The PDK used here is ASAP7 with modified .lib files: the timing, capacitance and power values were changed, while the .lef, .gds and wire RC files are unchanged. All results below are for the modified .lib, and differ from what the original PDK gives.

## config.mk

```make
export PLATFORM = asap7
export DESIGN_NAME = stepper_step_gen
export DESIGN_NICKNAME = d
export VERILOG_FILES = /design/src/rtl/stepper_pkg.sv /design/src/rtl/stepper_interval_timer.sv /design/src/rtl/stepper_step_gen.sv
export SDC_FILE = /design/constraint.sdc
export NUM_CORES = 1
export LEC_CHECK = 0
export BUFFER_PORTS_ARGS = -buffer_cell BUFx2_ASAP7_75t_R
export CORE_AREA = 1 1 14.4 14.6
export CORNER = TC
export DETAILED_ROUTE_END_ITERATION = 10
export DIE_AREA = 0 0 15.4 15.6
export PLACE_DENSITY_LB_ADDON = 0.1
export RECOVER_POWER = 50
export SLEW_MARGIN = 25
export SYNTH_ARGS = -nofsm -noshare
export SYNTH_HDL_FRONTEND = slang
export SYNTH_SLANG_ARGS = --single-unit
export TC_NLDM_LIB_FILES = /design/modified/asap7sc7p5t_AO_RVT_TT_nldm_211120.lib /design/modified/asap7sc7p5t_INVBUF_RVT_TT_nldm_220122.lib /design/modified/asap7sc7p5t_OA_RVT_TT_nldm_211120.lib /design/modified/asap7sc7p5t_SIMPLE_RVT_TT_nldm_211120.lib /design/modified/asap7sc7p5t_SEQ_RVT_TT_nldm_220123.lib
export TNS_END_PERCENT = 5
```

## constraint.sdc

```tcl
# times in ps, capacitances in fF
create_clock -name clk -period 1020 [get_ports clk]
set_clock_uncertainty 10 [all_clocks]
set_input_delay 306 -clock clk [delete_from_list [all_inputs] [get_ports clk]]
set_output_delay 306 -clock clk [all_outputs]
set_load 5 [all_outputs]
```

## src/rtl/stepper_pkg.sv

```systemverilog
// Shared types and default constants for the step/direction pulse generator.
// The ramp multiplier is only consumed when STEPPER_RAMP_EN is defined.
package stepper_pkg;

    typedef enum logic [2:0] {
        ST_IDLE,
        ST_SETUP,
        ST_HIGH,
        ST_LOW,
        ST_DONE
    } state_e;

    localparam int DEF_CNT_W      = 16;
    localparam int DEF_PER_W      = 16;
    localparam int DEF_PULSE_W    = 4;
    localparam int DEF_SETUP_CYC  = 8;
    localparam int DEF_RAMP_DELTA = 16;
    localparam int RAMP_MULT      = 4;

endpackage

```

## src/rtl/stepper_interval_timer.sv

```systemverilog
// Loadable down-counter: load N-1 on state entry, expire_o is high in the
// last cycle of an N-cycle interval.
module stepper_interval_timer #(
    parameter int W = 16
) (
    input  logic         clk,
    input  logic         rst_n,
    input  logic         load_i,
    input  logic [W-1:0] load_val_i,
    output logic         expire_o
);

    logic [W-1:0] cnt_q, cnt_d;

    always_comb begin
        cnt_d = cnt_q;
        if (load_i) begin
            cnt_d = load_val_i;
        end else if (cnt_q != '0) begin
            cnt_d = cnt_q - 1'b1;
        end
    end

    always_ff @(posedge clk) begin
        if (!rst_n) begin
            cnt_q <= '0;
        end else begin
            cnt_q <= cnt_d;
        end
    end

    assign expire_o = (cnt_q == '0);

endmodule

```

## src/rtl/stepper_step_gen.sv

```systemverilog
// Command-driven step/direction pulse generator for the stepper driver.
// Define STEPPER_RAMP_EN to add a linear trapezoidal acceleration ramp.
module stepper_step_gen
    import stepper_pkg::*;
#(
    parameter int CNT_W     = DEF_CNT_W,
    parameter int PER_W     = DEF_PER_W,
    parameter int PULSE_W   = DEF_PULSE_W,
    parameter int SETUP_CYC = DEF_SETUP_CYC
`ifdef STEPPER_RAMP_EN
    ,
    parameter int RAMP_DELTA = DEF_RAMP_DELTA
`endif
) (
    input  logic             clk,
    input  logic             rst_n,
    input  logic             cmd_valid,
    output logic             cmd_ready,
    input  logic [CNT_W-1:0] cmd_steps,
    input  logic [PER_W-1:0] cmd_period,
    input  logic             cmd_dir,
    input  logic             abort,
    output logic             step,
    output logic             dir,
    output logic             busy,
    output logic             done,
    output logic             aborted,
    output logic [CNT_W-1:0] steps_left
);

    localparam logic [PER_W-1:0] MIN_PER  = PER_W'(PULSE_W + 1);
    localparam logic [PER_W-1:0] HIGH_LD  = PER_W'(PULSE_W - 1);
    localparam logic [PER_W-1:0] SETUP_LD = PER_W'(SETUP_CYC - 1);

    state_e             state_q, state_d;
    logic               dir_q, dir_d;
    logic               aborted_q, aborted_d;
    logic               abort_pend_q, abort_pend_d;
    logic [CNT_W-1:0]   steps_q, steps_d;
    logic [PER_W-1:0]   eff_q, eff_d;
    logic [PER_W-1:0]   eff_calc;
    logic [PER_W-1:0]   per_now;
    logic               accept;
    logic               rise_next;
    logic               tmr_load;
    logic [PER_W-1:0]   tmr_val;
    logic               tmr_exp;

    assign eff_calc = (cmd_period < MIN_PER) ? MIN_PER : cmd_period;

    stepper_interval_timer #(
        .W (PER_W)
    ) u_timer (
        .clk        (clk),
        .rst_n      (rst_n),
        .load_i     (tmr_load),
        .load_val_i (tmr_val),
        .expire_o   (tmr_exp)
    );

    always_comb begin
        state_d      = state_q;
        dir_d        = dir_q;
        aborted_d    = aborted_q;
        abort_pend_d = abort_pend_q;
        steps_d      = steps_q;
        eff_d        = eff_q;
        accept       = 1'b0;
        rise_next    = 1'b0;
        tmr_load     = 1'b0;
        tmr_val      = '0;

        unique case (state_q)
            ST_IDLE: begin
                if (cmd_valid) begin
                    accept       = 1'b1;
                    dir_d        = cmd_dir;
                    steps_d      = cmd_steps;
                    eff_d        = eff_calc;
                    aborted_d    = 1'b0;
                    abort_pend_d = 1'b0;
                    if (cmd_steps == '0) begin
                        state_d = ST_DONE;
                    end else begin
                        state_d  = ST_SETUP;
                        tmr_load = 1'b1;
                        tmr_val  = SETUP_LD;
                    end
                end
            end
            ST_SETUP: begin
                if (abort) begin
                    state_d   = ST_DONE;
                    aborted_d = 1'b1;
                end else if (tmr_exp) begin
                    state_d  = ST_HIGH;
                    steps_d  = steps_q - 1'b1;
                    tmr_load = 1'b1;
                    tmr_val  = HIGH_LD;
                end
            end
            ST_HIGH: begin
                // An abort seen anywhere in the pulse is remembered so the
                // high time is never truncated.
                if (abort) begin
                    abort_pend_d = 1'b1;
                end
                if (tmr_exp) begin
                    abort_pend_d = 1'b0;
                    if (abort || abort_pend_q) begin
                        state_d   = ST_DONE;
                        aborted_d = 1'b1;
                    end else begin
                        state_d  = ST_LOW;
                        tmr_load = 1'b1;
                        tmr_val  = per_now - MIN_PER;
                    end
                end
            end
            ST_LOW: begin
                if (abort) begin
                    state_d   = ST_DONE;
                    aborted_d = 1'b1;
                end else if (tmr_exp) begin
                    if (steps_q == '0) begin
                        state_d = ST_DONE;
                    end else begin
                        state_d   = ST_HIGH;
                        rise_next = 1'b1;
                        steps_d   = steps_q - 1'b1;
                        tmr_load  = 1'b1;
                        tmr_val   = HIGH_LD;
                    end
                end
            end
            ST_DONE: begin
                state_d = ST_IDLE;
            end
            default: begin
                state_d = ST_IDLE;
            end
        endcase
    end

    always_ff @(posedge clk) begin
        if (!rst_n) begin
            state_q      <= ST_IDLE;
            dir_q        <= 1'b0;
            aborted_q    <= 1'b0;
            abort_pend_q <= 1'b0;
            steps_q      <= '0;
            eff_q        <= MIN_PER;
        end else begin
            state_q      <= state_d;
            dir_q        <= dir_d;
            aborted_q    <= aborted_d;
            abort_pend_q <= abort_pend_d;
            steps_q      <= steps_d;
            eff_q        <= eff_d;
        end
    end

`ifdef STEPPER_RAMP_EN
    localparam int               WW       = PER_W + 3;
    localparam logic [WW-1:0]    PER_MAX  = WW'({PER_W{1'b1}});
    localparam logic [PER_W:0]   DELTA_W  = (PER_W + 1)'(RAMP_DELTA);

    logic [PER_W-1:0] ival_q, ival_d;
    logic [PER_W-1:0] start_q, start_d;
    logic [CNT_W-1:0] acc_q, acc_d;
    logic [WW-1:0]    start_wide;
    logic [PER_W-1:0] ramp_start;
    logic [PER_W:0]   grow_w;
    logic [PER_W:0]   floor_w;

    assign start_wide = WW'(eff_calc) * WW'(RAMP_MULT);
    assign ramp_start = (start_wide > PER_MAX) ? {PER_W{1'b1}} : start_wide[PER_W-1:0];
    assign grow_w     = {1'b0, ival_q} + DELTA_W;
    assign floor_w    = {1'b0, eff_q} + DELTA_W;

    // Intervals shrink until the floor, and grow back once the remaining
    // steps no longer exceed the number of accelerated steps taken.
    always_comb begin
        ival_d  = ival_q;
        start_d = start_q;
        acc_d   = acc_q;
        if (accept) begin
            ival_d  = ramp_start;
            start_d = ramp_start;
            acc_d   = '0;
        end else if (rise_next) begin
            if (steps_q <= acc_q) begin
                ival_d = (grow_w > {1'b0, start_q}) ? start_q : grow_w[PER_W-1:0];
            end else if (ival_q > eff_q) begin
                ival_d = ({1'b0, ival_q} > floor_w) ? (ival_q - DELTA_W[PER_W-1:0]) : eff_q;
                acc_d  = acc_q + 1'b1;
            end
        end
    end

    always_ff @(posedge clk) begin
        if (!rst_n) begin
            ival_q  <= MIN_PER;
            start_q <= MIN_PER;
            acc_q   <= '0;
        end else begin
            ival_q  <= ival_d;
            start_q <= start_d;
            acc_q   <= acc_d;
        end
    end

    assign per_now = ival_q;
`else
    assign per_now = eff_q;
`endif

    assign step       = (state_q == ST_HIGH);
    assign busy       = (state_q != ST_IDLE);
    assign done       = (state_q == ST_DONE);
    assign cmd_ready  = (state_q == ST_IDLE);
    assign dir        = dir_q;
    assign aborted    = aborted_q;
    assign steps_left = steps_q;

endmodule
```

## asap7_excerpts/config.mk

```make
# Excerpt of asap7/config.mk
# A value set with ?= is a default, which the design's own settings replace.
export DONT_USE_CELLS          = *x1p*_ASAP7* *xp*_ASAP7*
export DONT_USE_CELLS          += SDF* ICG*
export IO_PLACER_H             ?= M4
export IO_PLACER_V             ?= M5
export PLACE_DENSITY ?= 0.60
export MIN_ROUTING_LAYER       ?= M2
export MIN_CLK_ROUTING_LAYER   ?= M4
export MAX_ROUTING_LAYER       ?= M7
```

## asap7_excerpts/tech.lef

```lef
# Excerpt of asap7/lef/asap7_tech_1x_201209.lef
LAYER M1
  TYPE ROUTING ;
  DIRECTION VERTICAL ;
  PITCH 0.036 ;
  WIDTH 0.018 ;
END M1
LAYER M2
  TYPE ROUTING ;
  DIRECTION HORIZONTAL ;
  WIDTH 0.018 ;
  PITCH 0.045 0.036 ;
END M2
LAYER M3
  TYPE ROUTING ;
  DIRECTION VERTICAL ;
  PITCH 0.036 ;
  WIDTH 0.018 ;
END M3
LAYER M4
  TYPE ROUTING ;
  DIRECTION HORIZONTAL ;
  PITCH 0.048 ;
  WIDTH 0.024 ;
END M4
LAYER M5
  TYPE ROUTING ;
  DIRECTION VERTICAL ;
  PITCH 0.048 ;
  WIDTH 0.024 ;
END M5
LAYER M6
  TYPE ROUTING ;
  DIRECTION HORIZONTAL ;
  PITCH 0.064 ;
  WIDTH 0.032 ;
END M6
LAYER M7
  TYPE ROUTING ;
  DIRECTION VERTICAL ;
  PITCH 0.064 ;
  WIDTH 0.032 ;
  TYPE ROUTING ;
  DIRECTION VERTICAL ;
END M7
# Excerpt of asap7/lef/asap7sc7p5t_28_R_1x_220121a.lef
SITE asap7sc7p5t
  CLASS CORE ;
  SIZE 0.054 BY 0.270 ;
END asap7sc7p5t
```

## asap7_excerpts/setRC.tcl

```tcl
# Excerpt of asap7/setRC.tcl
# kohm/um and fF/um, for estimates until the routed wires are extracted.
set_layer_rc -layer M2 -resistance 4.62311E-02 -capacitance 1.84542E-01
set_layer_rc -layer M3 -resistance 3.63251E-02 -capacitance 1.53955E-01
set_layer_rc -layer M4 -resistance 2.03083E-02 -capacitance 1.89434E-01
set_layer_rc -layer M5 -resistance 1.93005E-02 -capacitance 1.71593E-01
set_layer_rc -layer M6 -resistance 1.18619E-02 -capacitance 1.76146E-01
set_layer_rc -layer M7 -resistance 1.25311E-02 -capacitance 1.47030E-01
set_wire_rc -signal -resistance 3.23151E-02 -capacitance 1.73323E-01
set_wire_rc -clock -resistance 5.13971E-02 -capacitance 1.44549E-01
```

## asap7_excerpts/modified/cells.lib

```liberty
/* modified .lib (not the original values) */
/* An excerpt, not the whole library; the values are the modified ones that the flow read. Cells:
   for some kinds of gate, the type with the most total area after synthesis (run 1). It also covers
   part of the worst setup path after synthesis (run 1). Delay tables are given for some arcs of
   that path, cut to the rows and columns near its slews and loads. Further tables are examples,
   with their first few index points only. All files have the units and conditions of the first.
   Everything else is left out. */
/* /design/modified/asap7sc7p5t_AO_RVT_TT_nldm_211120.lib (modified) */
library (asap7sc7p5t_AO_RVT_TT_nldm_211120) {
  delay_model : table_lookup;
  capacitive_load_unit (1,ff);
  leakage_power_unit : "1pW";
  time_unit : "1ps";
  voltage_unit : "1V";
  nom_voltage : 0.7;
  lu_table_template (delay_template_7x7_x1) {
    variable_1 : input_net_transition;
    variable_2 : total_output_net_capacitance;
  }
  power_lut_template (power_template_7x7_x1) {
    variable_1 : input_transition_time;
    variable_2 : total_output_net_capacitance;
  }
  cell (AOI21x1_ASAP7_75t_R) {
    area : 0.11664;
    leakage_power () {
      value : 109.185;
    }
    pin (Y) {
      direction : output;
      function : "(!A1 * !B) + (!A2 * !B)";
      timing () {
        related_pin : "A1";
        timing_sense : negative_unate;
        timing_type : combinational;
        cell_fall (delay_template_7x7_x1) {
          index_1 ("20, 40");
          index_2 ("2.88, 5.76");
          values ( \
            "21.1427, 30.1023", \
            "27.562, 37.6521" \
          );
        }
      }
      internal_power () {
        related_pin : "B";
        when : "(!A1 * !A2)";
        rise_power (power_template_7x7_x1) {
          index_1 ("5, 10, 20");
          index_2 ("0.36, 0.72");
          values ( \
            "0.218145, 0.221539", \
            "0.213204, 0.217426", \
            "0.212979, 0.212927" \
          );
        }
      }
    }
    pin (A1) {
      direction : input;
      capacitance : 1.57978;
      rise_capacitance : 1.56034;
      fall_capacitance : 1.57978;
    }
    pin (A2) {
      direction : input;
      capacitance : 1.36787;
      rise_capacitance : 1.36787;
      fall_capacitance : 1.3667;
    }
    pin (B) {
      direction : input;
      capacitance : 1.61081;
      rise_capacitance : 1.61081;
      fall_capacitance : 1.60801;
    }
  }
}
/* /design/modified/asap7sc7p5t_INVBUF_RVT_TT_nldm_220122.lib (modified) */
library (asap7sc7p5t_INVBUF_RVT_TT_nldm_211120) {
  lu_table_template (delay_template_7x7_x1) {
    variable_1 : input_net_transition;
    variable_2 : total_output_net_capacitance;
  }
  cell (BUFx2_ASAP7_75t_R) {
    area : 0.0729;
    leakage_power () {
      value : 133.697;
    }
    pin (Y) {
      direction : output;
      function : "A";
      timing () {
        related_pin : "A";
        timing_sense : positive_unate;
        timing_type : combinational;
        cell_fall (delay_template_7x7_x1) {
          index_1 ("40, 80");
          index_2 ("5.76, 11.52");
          values ( \
            "51.0915, 63.9189", \
            "63.4931, 76.4589" \
          );
        }
      }
    }
    pin (A) {
      direction : input;
      capacitance : 0.774705;
      rise_capacitance : 0.774705;
      fall_capacitance : 0.774633;
    }
  }
  cell (INVx1_ASAP7_75t_R) {
    area : 0.04374;
    leakage_power () {
      value : 34.788;
    }
    pin (Y) {
      direction : output;
      function : "!A";
      timing () {
        related_pin : "A";
        timing_sense : negative_unate;
        timing_type : combinational;
        cell_rise (delay_template_7x7_x1) {
          index_1 ("5, 10");
          index_2 ("0.72, 1.44");
          values ( \
            "5.52572, 7.873", \
            "6.95949, 9.29272" \
          );
        }
      }
    }
    pin (A) {
      direction : input;
      capacitance : 0.657124;
      rise_capacitance : 0.657124;
      fall_capacitance : 0.656826;
    }
  }
}
/* /design/modified/asap7sc7p5t_OA_RVT_TT_nldm_211120.lib (modified) */
library (asap7sc7p5t_OA_RVT_TT_nldm_211120) {
  lu_table_template (delay_template_7x7_x1) {
    variable_1 : input_net_transition;
    variable_2 : total_output_net_capacitance;
  }
  power_lut_template (power_template_7x7_x1) {
    variable_1 : input_transition_time;
    variable_2 : total_output_net_capacitance;
  }
  cell (OA211x2_ASAP7_75t_R) {
    area : 0.11664;
    leakage_power () {
      value : 96.6521;
    }
    pin (Y) {
      direction : output;
      function : "(A1 * B * C) + (A2 * B * C)";
      timing () {
        related_pin : "A1";
        timing_sense : positive_unate;
        timing_type : combinational;
        cell_rise (delay_template_7x7_x1) {
          index_1 ("5, 10, 20");
          index_2 ("1.44, 2.88");
          values ( \
            "24.7467, 28.6851", \
            "26.0722, 30.0154", \
            "28.9836, 32.9127" \
          );
        }
      }
      internal_power () {
        related_pin : "C";
        when : "(!A1 * A2 * B)";
        rise_power (power_template_7x7_x1) {
          index_1 ("5, 10, 20");
          index_2 ("1.44, 2.88");
          values ( \
            "0.215292, 0.222364", \
            "0.213037, 0.220268", \
            "0.211431, 0.218108" \
          );
        }
      }
    }
    pin (A1) {
      direction : input;
      capacitance : 0.483211;
      rise_capacitance : 0.478292;
      fall_capacitance : 0.483211;
    }
    pin (A2) {
      direction : input;
      capacitance : 0.511739;
      rise_capacitance : 0.511484;
      fall_capacitance : 0.511739;
    }
    pin (B) {
      direction : input;
      capacitance : 0.389874;
      rise_capacitance : 0.389874;
      fall_capacitance : 0.383674;
    }
    pin (C) {
      direction : input;
      capacitance : 0.400409;
      rise_capacitance : 0.400409;
      fall_capacitance : 0.391897;
    }
  }
}
/* /design/modified/asap7sc7p5t_SIMPLE_RVT_TT_nldm_211120.lib (modified) */
library (asap7sc7p5t_SIMPLE_RVT_TT_nldm_211120) {
  lu_table_template (delay_template_7x7_x1) {
    variable_1 : input_net_transition;
    variable_2 : total_output_net_capacitance;
  }
  cell (AND3x1_ASAP7_75t_R) {
    area : 0.08748;
    leakage_power () {
      value : 47.3572;
    }
    pin (Y) {
      direction : output;
      function : "(A * B * C)";
      timing () {
        related_pin : "A";
        timing_sense : positive_unate;
        timing_type : combinational;
        cell_rise (delay_template_7x7_x1) {
          index_1 ("5, 10, 20");
          index_2 ("0.72, 1.44");
          values ( \
            "21.2461, 24.915", \
            "22.503, 26.2178", \
            "25.2831, 28.8912" \
          );
        }
      }
    }
    pin (A) {
      direction : input;
      capacitance : 0.813862;
      rise_capacitance : 0.812961;
      fall_capacitance : 0.813862;
    }
    pin (B) {
      direction : input;
      capacitance : 0.763161;
      rise_capacitance : 0.763161;
      fall_capacitance : 0.746719;
    }
    pin (C) {
      direction : input;
      capacitance : 0.76216;
      rise_capacitance : 0.76216;
      fall_capacitance : 0.744202;
    }
  }
  cell (NAND2x1_ASAP7_75t_R) {
    area : 0.08748;
    leakage_power () {
      value : 75.7255;
    }
    pin (Y) {
      direction : output;
      function : "(!A) + (!B)";
      timing () {
        related_pin : "A";
        timing_sense : negative_unate;
        timing_type : combinational;
        cell_rise (delay_template_7x7_x1) {
          index_1 ("5, 10");
          index_2 ("0.72, 1.44");
          values ( \
            "9.02808, 11.6069", \
            "10.5205, 13.184" \
          );
        }
      }
    }
    pin (A) {
      direction : input;
      capacitance : 1.47537;
      rise_capacitance : 1.47537;
      fall_capacitance : 1.42142;
    }
    pin (B) {
      direction : input;
      capacitance : 1.47559;
      rise_capacitance : 1.47338;
      fall_capacitance : 1.47559;
    }
  }
  cell (NOR2x1_ASAP7_75t_R) {
    area : 0.08748;
    leakage_power () {
      value : 46.7758;
    }
    pin (Y) {
      direction : output;
      function : "(!A * !B)";
      timing () {
        related_pin : "A";
        timing_sense : negative_unate;
        timing_type : combinational;
        cell_rise (delay_template_7x7_x1) {
          index_1 ("10, 20");
          index_2 ("1.44, 2.88, 5.76");
          values ( \
            "15.042, 21.1814, 33.3293", \
            "18.0323, 24.2046, 36.383" \
          );
        }
      }
    }
    pin (A) {
      direction : input;
      capacitance : 1.19162;
      rise_capacitance : 1.14685;
      fall_capacitance : 1.19162;
    }
    pin (B) {
      direction : input;
      capacitance : 1.21044;
      rise_capacitance : 1.21044;
      fall_capacitance : 1.2075;
    }
  }
  cell (OR4x1_ASAP7_75t_R) {
    area : 0.10206;
    leakage_power () {
      value : 63.9554;
    }
    pin (Y) {
      direction : output;
      function : "(A) + (B) + (C) + (D)";
      timing () {
        related_pin : "A";
        timing_sense : positive_unate;
        timing_type : combinational;
        cell_fall (delay_template_7x7_x1) {
          index_1 ("20, 40, 80");
          index_2 ("1.44, 2.88");
          values ( \
            "38.5638, 45.0823", \
            "44.2104, 50.678", \
            "52.9695, 59.8719" \
          );
        }
      }
    }
    pin (A) {
      direction : input;
      capacitance : 0.834645;
      rise_capacitance : 0.834645;
      fall_capacitance : 0.829497;
    }
    pin (B) {
      direction : input;
      capacitance : 0.772597;
      rise_capacitance : 0.757504;
      fall_capacitance : 0.772597;
    }
    pin (C) {
      direction : input;
      capacitance : 0.766888;
      rise_capacitance : 0.751841;
      fall_capacitance : 0.766888;
    }
    pin (D) {
      direction : input;
      capacitance : 0.794125;
      rise_capacitance : 0.776709;
      fall_capacitance : 0.794125;
    }
  }
  cell (XOR2x2_ASAP7_75t_R) {
    area : 0.16038;
    leakage_power () {
      value : 112.469;
    }
    pin (Y) {
      direction : output;
      function : "(A * !B) + (!A * B)";
      timing () {
        related_pin : "A";
        timing_sense : positive_unate;
        timing_type : combinational;
        when : "!B";
        cell_rise (delay_template_7x7_x1) {
          index_1 ("5, 10");
          index_2 ("1.44, 2.88, 5.76");
          values ( \
            "28.4447, 33.2688, 41.5365", \
            "29.9343, 34.7551, 43.0226" \
          );
        }
      }
    }
    pin (A) {
      direction : input;
      capacitance : 1.30759;
      rise_capacitance : 1.19159;
      fall_capacitance : 1.30759;
    }
    pin (B) {
      direction : input;
      capacitance : 1.38028;
      rise_capacitance : 1.38028;
      fall_capacitance : 1.36936;
    }
  }
}
/* /design/modified/asap7sc7p5t_SEQ_RVT_TT_nldm_220123.lib (modified) */
library (asap7sc7p5t_SEQ_RVT_TT_nldm_220123) {
  lu_table_template (delay_template_7x7) {
    variable_1 : input_net_transition;
    variable_2 : total_output_net_capacitance;
  }
  power_lut_template (passive_power_template_7x1) {
    variable_1 : input_transition_time;
  }
  cell (DFFHQNx1_ASAP7_75t_R) {
    area : 0.2916;
    leakage_power () {
      value : 158.519;
    }
    pin (QN) {
      direction : output;
      function : "IQN";
      timing () {
        related_pin : "CLK";
        timing_sense : non_unate;
        timing_type : rising_edge;
        cell_rise (delay_template_7x7) {
          index_1 ("5, 10, 20");
          index_2 ("0.72, 1.44, 2.88");
          values ( \
            "42.6659, 47.1002, 54.3224", \
            "44.2363, 48.6756, 55.8993", \
            "47.2013, 51.642, 58.8648" \
          );
        }
      }
    }
    pin (CLK) {
      direction : input;
      capacitance : 0.669378;
      rise_capacitance : 0.668998;
      fall_capacitance : 0.669378;
      internal_power () {
        when : "(!D * !QN)";
        fall_power (passive_power_template_7x1) {
          index_1 ("5, 10, 20");
          values ( \
            "0.642697, 0.638854, 0.632247" \
          );
        }
      }
    }
    pin (D) {
      direction : input;
      capacitance : 0.787939;
      rise_capacitance : 0.787939;
      fall_capacitance : 0.783545;
    }
    ff (IQN,IQNN) {
      clocked_on : "CLK";
      next_state : "!D";
    }
  }
}
```

(results with the modified .lib)
==> Word level (Yosys, flattened, before mapping) <==
Cells that the tools add are included.
Widths: inputs -> output; s select.
{ "op_classes": {"addsub": 3, "n_reduce_logical": 17, "muxes": 47, "n_eq_ne": 16, "order_cmp": 1} }
{ "ops": {"columns": ["cell", "count"], "rows": [
  ["$mux 16", 11],
  ["$pmux 16 s4", 1],
  ["$logic_not 16->1", 3],
  ["$pmux 16 s3", 1],
  ["$mux 3", 11],
  ["$sub 16x1->16 const B", 2],
  ["$lt 16x3->1 const B", 1],
  ["$reduce_bool 16->1", 1],
  ["$sub 16x3->16 const B", 1],
  ["$mux 1", 14],
  ["$ne 2x2->1 const B", 6],
  ["$pmux 3 s4", 1],
  ["$mux 2", 5],
  ["$reduce_bool 3->1", 3],
  ["$reduce_and 7->1", 1],
  ["$eq 3x2->1 const B", 2],
  ["$ne 2x1->1 const B", 3],
  ["$ne 3x3->1 const B", 2],
  ["$reduce_and 5->1", 1],
  ["$pmux 1 s4", 1],
  ["$reduce_and 4->1", 1],
  ["$reduce_bool 2->1", 2],
  ["$eq 3x1->1 const B", 1],
  ["$eq 3x3->1 const B", 1],
  ["other kinds (8)", 8]
]} }
{ "totals": {"in_bits": 37, "out_inout_bits": 22, "register_bits": 54, "elab_cells": 91} }

==> Depth between registers and ports, before layout <==
Gate-level depths: netlist (run 1).
{ "logic_depth": {"depth_word": 6, "depth_mapped": 9, "ltp_nobuf": 5} }

==> Hierarchy <==
From an unflattened synthesis (run 1), not the netlist that was laid out.
{ "hier_totals": {"cells_unflattened": 420, "area_unflattened_um2": 52.298} }
{ "by_module_without_submodules": {"columns": ["module", "seq_area_each_um2", "cells_per_inst", "n_inst", "area_each_um2"], "rows": [
  ["stepper_step_gen", 11.081, 317, 1, 37.981],
  ["stepper_interval_timer", 4.666, 103, 1, 14.318]
]} }

==> Least setup slack after synthesis (run 1) <==
No wires, ideal clock.
{ "synth_timing": {"path_kind": "input port to flip-flop", "startpoint": "input port cmd_steps[8]", "endpoint": "register u_timer.cnt_q[4]", "path_buffers": 1, "arrival_ps": 520.6, "path_stages": 6, "setup_slack_ps": 469.8, "setup_time_ps": 19.6, "required_time_ps": 990.4, "cell_sequence": "OR4x1 > NOR2x1 > AOI21x1 > BUFx2 > OR4x1 > AOI21x1"} }
{ "synth_via": {"elab_chain_len": 5, "elab_cells_between_ends": 6, "classes_between": "4 x mux; 2 x reduce/logical"} }
{ "synth_rtl": {"columns": ["element", "line_no", "rtl"], "rows": [
  ["start, declared", "stepper_step_gen.sv:19", "input logic [CNT_W-1:0] cmd_steps,"],
  ["$logic_not 16->1 *", "stepper_step_gen.sv:82", "if (cmd_steps == '0) begin"],
  ["$mux 1 *", "stepper_step_gen.sv:82", null],
  ["$mux 1 *", "stepper_step_gen.sv:75", "if (cmd_valid) begin"],
  ["$pmux 1 s4 *", "stepper_step_gen.sv:73", "unique case (state_q)"],
  ["$mux 16 / $reduce_bool 2->1 (equally long branches)", null, null],
  ["end signal, assigned", "stepper_interval_timer.sv:28", "cnt_q <= cnt_d;"],
  ["end, declared", "stepper_interval_timer.sv:13", "logic [W-1:0] cnt_q, cnt_d;"]
]} }
Mark *: on every way between the ends. The rest lies on a longest branch, timed or not.
A chain may end at the register's enable or synchronous reset.

==> Worst setup path in the final report (run 1) <==
{ "layout_timing": {"startpoint": "register state_q[2]", "endpoint": "output port cmd_ready"} }
{ "layout_via": {"elab_chain_len": 1} }
{ "layout_rtl": {"columns": ["element", "line_no", "rtl"], "rows": [
  ["start, declared", "stepper_step_gen.sv:35", "state_e state_q, state_d;"],
  ["start signal, assigned", "stepper_step_gen.sv:154", "state_q <= state_d;"],
  ["$logic_not 3->1", "stepper_step_gen.sv:221", "assign cmd_ready = (state_q == ST_IDLE);"],
  ["end, declared", "stepper_step_gen.sv:18", "output logic cmd_ready,"]
]} }
Every way passes these cells.

==> Use of the excerpt's cells after synthesis (run 1) <==
{ "synth_cell_usage": {"columns": ["lib_cell", "count", "area_um2"], "rows": [
  ["DFFHQNx1", 54, 15.746],
  ["AOI21x1", 31, 3.616],
  ["OA211x2", 23, 2.683],
  ["NAND2x1", 28, 2.449],
  ["AND3x1", 27, 2.362],
  ["OR4x1", 21, 2.143],
  ["XOR2x2", 13, 2.085],
  ["INVx1", 34, 1.487],
  ["BUFx2", 18, 1.312],
  ["NOR2x1", 14, 1.225],
  ["other types (23)", 164, 17.948],
  ["all cells", 427, 53.057]
]} }

==> Slew, load and delay along the worst setup path after synthesis (run 1) <==
No wires, ideal clock.
{ "synth_path_start": {"path_kind": "input port to flip-flop", "port_arrival_ps": 306.0} }
{ "synth_path_arcs": {"columns": ["lib_cell", "arc", "edge_in_out", "input_slew_ps", "fanout", "output_load_fF", "cell_delay_ps", "t_out_ps"], "rows": [
  ["OR4x1", "D to Y", "fall to fall", 0.0, 1, 1.19, 38.0, 344.0],
  ["NOR2x1", "A to Y", "fall to rise", 17.3, 3, 3.14, 24.5, 368.4],
  ["AOI21x1", "A1 to Y", "rise to fall", 34.9, 6, 4.92, 32.9, 401.3],
  ["BUFx2", "A to Y", "fall to fall", 43.3, 10, 8.66, 58.6, 459.9],
  ["OR4x1", "A to Y", "fall to fall", 44.4, 1, 1.58, 45.8, 505.7],
  ["AOI21x1", "A1 to Y", "fall to rise", 20.3, 1, 0.79, 14.9, 520.6]
]} }
{ "synth_capture": {"arrival_ps": 520.6, "required_time_ps": 990.4, "setup_slack_ps": 469.8} }

(results with the modified .lib)
==> impl_metrics.yaml, run 1 <==
pwr:
  power_density_nw_per_um2: 5760
  p_leak_nw: 32.5
  ir_drop_mv: 1.29
  p_clk_share_pct: 13.6
  pwr-share-comb_pct: 52.2
  netSwitchingFraction_pct: 42.5
  p_int_mw: 0.194
  p_sw_mw: 0.144
  p_seq_share_pct: 34.2
clock_tree:
  cts_setup_buffers: 0
  h-tree-depth: 2
  cts_resized: 0
  cts_hold_buffers: 0
  cts_tree: "done"
  numCtsBuffers: 5
  cts-root-buf: "BUFx4"
  insertion_delay_ps: 92
  cts_buffer_depth: 2
  cts_sinks: 54
  path_clk_slew_ps: 51
sta:
  setup_violations: 0
  drv_slew: 0
  worstMarginPinSlew_ps: 220
  rsz0062_at_grt: "no"
  fmax_mhz: 1540
  tns_ps: 0
  period_needed_ps: 648
  slew_headroom_pct: 31.4
  setup_slack_ps: 372
  post-route-period-util_pct: 63.6
  final_hold_viol_count: 0
synthesis:
  synth_largest_area_cell: "DFFHQNx1"
  syn-cell-area_sq_um: 53.1
  synth-seq-cells: 54
  seq_area_frac_synth_pct: 29.7
  syn-num-nets: 464
  synth_area_leaders: "DFFHQNx1 30%, AOI21x1 6.8%, OA211x2 5.1%, NAND2x1 4.6%, AND3x1 4.5%"
  yosys_warnings: 1
  avgSynthCellArea_sq_um: 0.124
  synth_cell_type_count: 33
  synth_top_cell_area_share_pct: 29.7
  syn_inst: 427
worst_setup_path:
  end_kind: "output pin"
  worstPathArrival_ps: 332
  critPathBufInv: 1
  worstSetupPathType: "flop to output pin"
  cp_slowest_stage_delay_ps: 111
  crit_path_max_fanout: 15
  path_cells: "AND3x1, BUFx2"
  crit_path_top_delay_cell: "DFFHQNx1"
  crit_required_ps: 704
  cp_top_family: "flip-flops"
  setup.worst_path.start_class: "flop"
route:
  detail_route.iter0.violations: 52
  drc: 0
  routed_via_density: 7.33
  wl_per_cell_um: 2.22
  wirelength_mm: 1.25
  vias: 4133
  firstDrtPassIters: 3
  ant_nets: 0
finish:
  fillers: 894
  drive_above_1_share_pct: 32.5
  diodes: 0
  synthToLayoutAreaGrowth_pct: 10.7
  finalNetCount: 500
  final_common_cell: "BUFx2"
  most-common-layout-cells: "59 x BUFx2, 54 x DFFHQNx1, 34 x INVx1"
placed_design:
  pre_cts_ws_ps: 375
  dpl.hpwl_um: 912
  port_buffers: 58
  place_congestion: 0.549
global_route:
  grt_first_pass_wirelength_mm: 1.99
  grt_pass1_vias: 3897
  grt_max_degree: 44
  grt_usage_pct: 6.38
  grt_overflow_total: 0
worst_hold_path:
  hold_path_class: "flop to flop"
outcome:
  status: "finished clean"
job:
  drv_cap: 0
floorplanning:
  num_rows: 50
  die_w_um: 15.4
  ios: 59
  coreArea_sq_um: 180
  die_y_um: 15.6
  initial_utilization_pct: 29.5
  dieArea_sq_um: 240
==> power groups by stage <==
stage	registers, mW	logic, mW	clock network (mW)
global route	0.117	0.184	0.0488
global placement	0.119	0.176	0
CTS	0.116	0.177	0.0468
floorplan	0.116	0.169	0
finish	0.116	0.176	0.0458
detailed placement	0.119	0.176	0
==> worst reg2reg max path: cells and delay by family (launching register included) <==
family             cells  stage delay (ps)
and+or+nand+nor        3              249
AOI/OAI and AO/OA      2              131
DFF                    1               83
==> path summary, 6_finish.rpt <==
kind,to,cells past startpoint,slack (ps),from
max,cmd_ready,2,372,state_q[2]
min reg2reg,steps_left[15],1,55,steps_left[15]
max reg2reg,steps_left[11],5,533,u_timer.cnt_q[0]
min,steps_left[15],1,55,steps_left[15]
==> Yosys cell counts (all sizes together) <==
library cell  instances
AND2                 26
AND3                 27
AND4                 18
AND5                 10
AO21                 19
AO22                  5
AO221                 1
AO31                  1
AO32                 15
AOI21                31
AOI211                1
AOI221                5
BUF                  31
DFFHQN               54
INV                  34
NAND2                28
NAND3                 1
NOR2                 15
NOR3                  1
OA21                  8
OA211                23
OAI21                 7
OR2                   4
OR3                  19
OR4                  21
OR5                   1
XNOR2                 8
XOR2                 13
==> cells by family after synthesis <==
kind of cell	Yosys count	share of synthesized area, %
compound gates	116	25.6
xor+xnor	21	6.35
buf+inv	65	8.13
flops	54	29.7
simple gates	171	30.3
==> layer usage <==
layer  track usage [%]  wire length [um]  vias to the layer above
M1                   -                 -                     1634
M2                15.8               560                     2251
M3                11.5               557                      199
M4                1.93                86                       49
M5                2.04                48                        0
M6                   0                 0                        0
M7                   0                 0                        -
==> stage by stage <==
step                hold slack [ps]  cells  power (mW)  cell area, sq um  util, %
finish                         54.7    564       0.338              58.7     32.6
detailed placement             55.9    556       0.296              57.5     32.0
global route                   58.2    564       0.350              58.7     32.6
CTS                            55.1    564       0.340              58.8     32.6
global placement               56.0    556       0.296              57.5     32.0
floorplan                      50.7    427       0.285              53.1        -
==> flip-flops by register name (all words and copies together) (netlist names) <==
name	flops
steps_left	16
eff_q	16
state_q	3
u_timer.cnt_q	16
dir	1
aborted	1
abort_pend_q	1
==> layout make-up <==
type                    count  area (sq um)  share of cell area, %
inverters                  34          1.49                   2.53
repair buffers             60          4.39                   7.47
flip-flops and latches     54          15.7                   26.8
clock buffers               6         0.831                   1.42
multi-input cells         308          32.9                   56.1
well taps                 100          2.92                   4.97
clock inverters             2         0.408                  0.695
Note: power is estimated with default switching activity, not from simulation.
==> run 2, diff against run 1 <==
ABC_AREA = 1   (was not set)
CORE_AREA = 1 1 15 15.2   (was 1 1 14.4 14.6)
DIE_AREA = 0 0 16 16.2   (was 0 0 15.4 15.6)
clock period = 610 ps   (was 1020 ps; I/O delays follow)
(results with the modified .lib)
==> impl_metrics.yaml, run 2 <==
pwr:
  ir_drop_mv: 2.10
  p_leak_nw: 35.3
  power_density_nw_per_um2: 15900
route:
  drc: 0
  vias: 4075
  detail_route.iter0.violations: 63
  wl_per_cell_um: 1.88
  ant_nets: 0
  routed_via_density: 6.24
  wirelength_mm: 1.23
  firstDrtPassIters: 3
clock_tree:
  insertion_delay_ps: 91
  cts_buffer_depth: 2
  cts_setup_buffers: 0
  h-tree-depth: 2
  cts_resized: 0
  cts_tree: "done"
  path_clk_slew_ps: 52
  numCtsBuffers: 5
  cts-root-buf: "BUFx4"
  cts_hold_buffers: 0
  cts_sinks: 54
worst_setup_path:
  critPathBufInv: 4
  crit_required_ps: 680
  worstPathArrival_ps: 602
  r2r_slack_ps: 78
  cp_slowest_stage_delay_ps: 108
  r2r_cells: 10
  end_kind: "flop"
  cp_top_family: "simple AND/OR/NAND/NOR gates"
  crit_path_top_delay_cell: "NOR2x1"
  r2r-end: "u_timer.cnt_q[6]"
  path_cells: "INVx3, NOR2x1, INVx2, OR3x2, OAI21x1, INVx2, NAND2x2, OAI21x1, INVx3, OA21x2"
  crit_path_max_fanout: 19
  setup.worst_path.start_class: "flop"
  worstSetupPathType: "flop to flop"
  r2r-start: "state_q[2]"
global_route:
  grt_usage_pct: 5.91
  grt_overflow_total: 0
  grt_pass1_vias: 4027
  grt_first_pass_wirelength_mm: 1.99
  grt_max_degree: 25
worst_hold_path:
  holdPathStages: 1
  worstHoldStart: "aborted"
  min_to: "aborted"
  hold_path_class: "flop to flop"
placed_design:
  port_buffers: 58
  place_area_sq_um: 63.0
  dpl.hpwl_mm: 1.00
  dp.cells: 645
  place_congestion: 0.526
finish:
  drive_above_1_share_pct: 29.5
  multi_input_area_sq_um: 35.8
  synthToLayoutAreaGrowth_pct: 11.1
  final-seq-area_sq_um: 15.7
  diodes: 0
  most-common-layout-cells: "77 x INVx1, 70 x NAND2x1, 58 x BUFx2"
  final_common_cell: "INVx1"
  final_cells: 653
  fin_area_sq_um: 63.8
  fillers: 975
  finalNetCount: 585
sta:
  tns_ps: 0
  setup_violations: 0
  worstMarginPinSlew_ps: 242
  slew_headroom_pct: 24.3
  post-route-period-util_pct: 87.2
  rsz0062_at_grt: "no"
  period_needed_ps: 532
  fmax_mhz: 1880
  drv_slew: 0
  final_hold_viol_count: 0
synthesis:
  ys.flop_type: "DFFHQNx1"
  async_flop_share_pct: 0
  syn-cell-area_sq_um: 57.5
  seq_area_frac_synth_pct: 27.4
  avgSynthCellArea_sq_um: 0.115
  synth.most_common_cell: "INVx1"
  yosys_warnings: 1
  synth_top_cell_area_share_pct: 27.4
  synth-seq-cells: 54
  synth_largest_area_cell: "DFFHQNx1"
  synth_common_cells: "77 x INVx1, 70 x NAND2x1, 54 x DFFHQNx1"
  synth_area_leaders: "DFFHQNx1 27%, NAND2x1 11%, OAI21x1 8.1%, INVx1 5.9%, AO21x1 5.5%"
  synth_cell_type_count: 33
  syn_inst: 498
  syn-num-nets: 535
floorplanning:
  die_y_um: 16.2
  dieArea_sq_um: 259
  die_w_um: 16
  num_rows: 52
  ios: 59
  initial_utilization_pct: 29.4
  coreArea_sq_um: 196
outcome:
  status: "finished clean"
job:
  drv_cap: 0
==> run 2: changes by cell type in the layout (fill, tap and decap cells not counted), sizes merged, moves of 19 or more <==
cell / before / now
NAND2: 28 / 74
OAI21: 7 / 40
AOI21: 31 / 8
OA21: 8 / 28
OR4: 21 / 2
INV: 35 / 83
==> run 2: final cells by class <==
type / instances / share of cell area (%)
sequential: 54 / 24.7
inverter: 82 / 5.78
timing repair buffer: 59 / 6.76
clock buffer: 5 / 0.800
tap: 104 / 4.75
clock inverter: 3 / 1.14
multi-input combinational: 346 / 56.1
==> run 2: worst max path at each step <==
stage            startpoint           endpoint  slack, ps  depth (start not counted)
5_1_grt          state_q[2]   u_timer.cnt_q[9]         54                         10
2_1_floorplan  cmd_steps[1]  u_timer.cnt_q[10]        192                         10
3_5_place_dp      cmd_valid      steps_left[3]        124                          8
6_report         state_q[2]   u_timer.cnt_q[6]         78                         10
4_1_cts          state_q[2]               busy        105                          3
3_3_place_gp      cmd_valid      steps_left[3]        127                          8
==> run 2: cells by family after synthesis <==
group / count (synthesis) / synth area share (%)
buffers and inverters: 98 / 9.54
AND/OR/NAND/NOR: 193 / 32.4
AO/OA/AOI/OAI: 134 / 25.3
flip-flops: 54 / 27.4
XOR/XNOR: 19 / 5.30
==> run 2: metal layers <==
| metal | global-route usage [%] | wire length [um] |
|---|---|---|
| M3 | 11.9 | 588 |
| M6 | 0 | 0 |
| M7 | 0 | 0 |
| M5 | 1.63 | 41 |
| M2 | 13.8 | 547 |
| M4 | 1.33 | 52 |
==> run 2: through the flow <==
| step | util [%] | hold slack (ps) | worst slack (ps) | power, mW |
|---|---|---|---|---|
| 3_3_place_gp | 32.2 | 45.7 | 127 | 0.966 |
| 3_5_place_dp | 32.2 | 46.1 | 124 | 0.966 |
| 5_1_grt | 32.6 | 48.6 | 53.6 | 1.06 |
| 4_1_cts | 32.8 | 45.7 | 105 | 1.03 |
| 6_report | 32.6 | 45.0 | 78.1 | 1.01 |
| 2_1_floorplan | - | 42.7 | 192 | 0.907 |
==> run 2: power breakdown <==
group          internal, mW  switching [mW]
Clock                0.0184          0.0495
Sequential            0.206          0.0731
Combinational         0.272           0.396
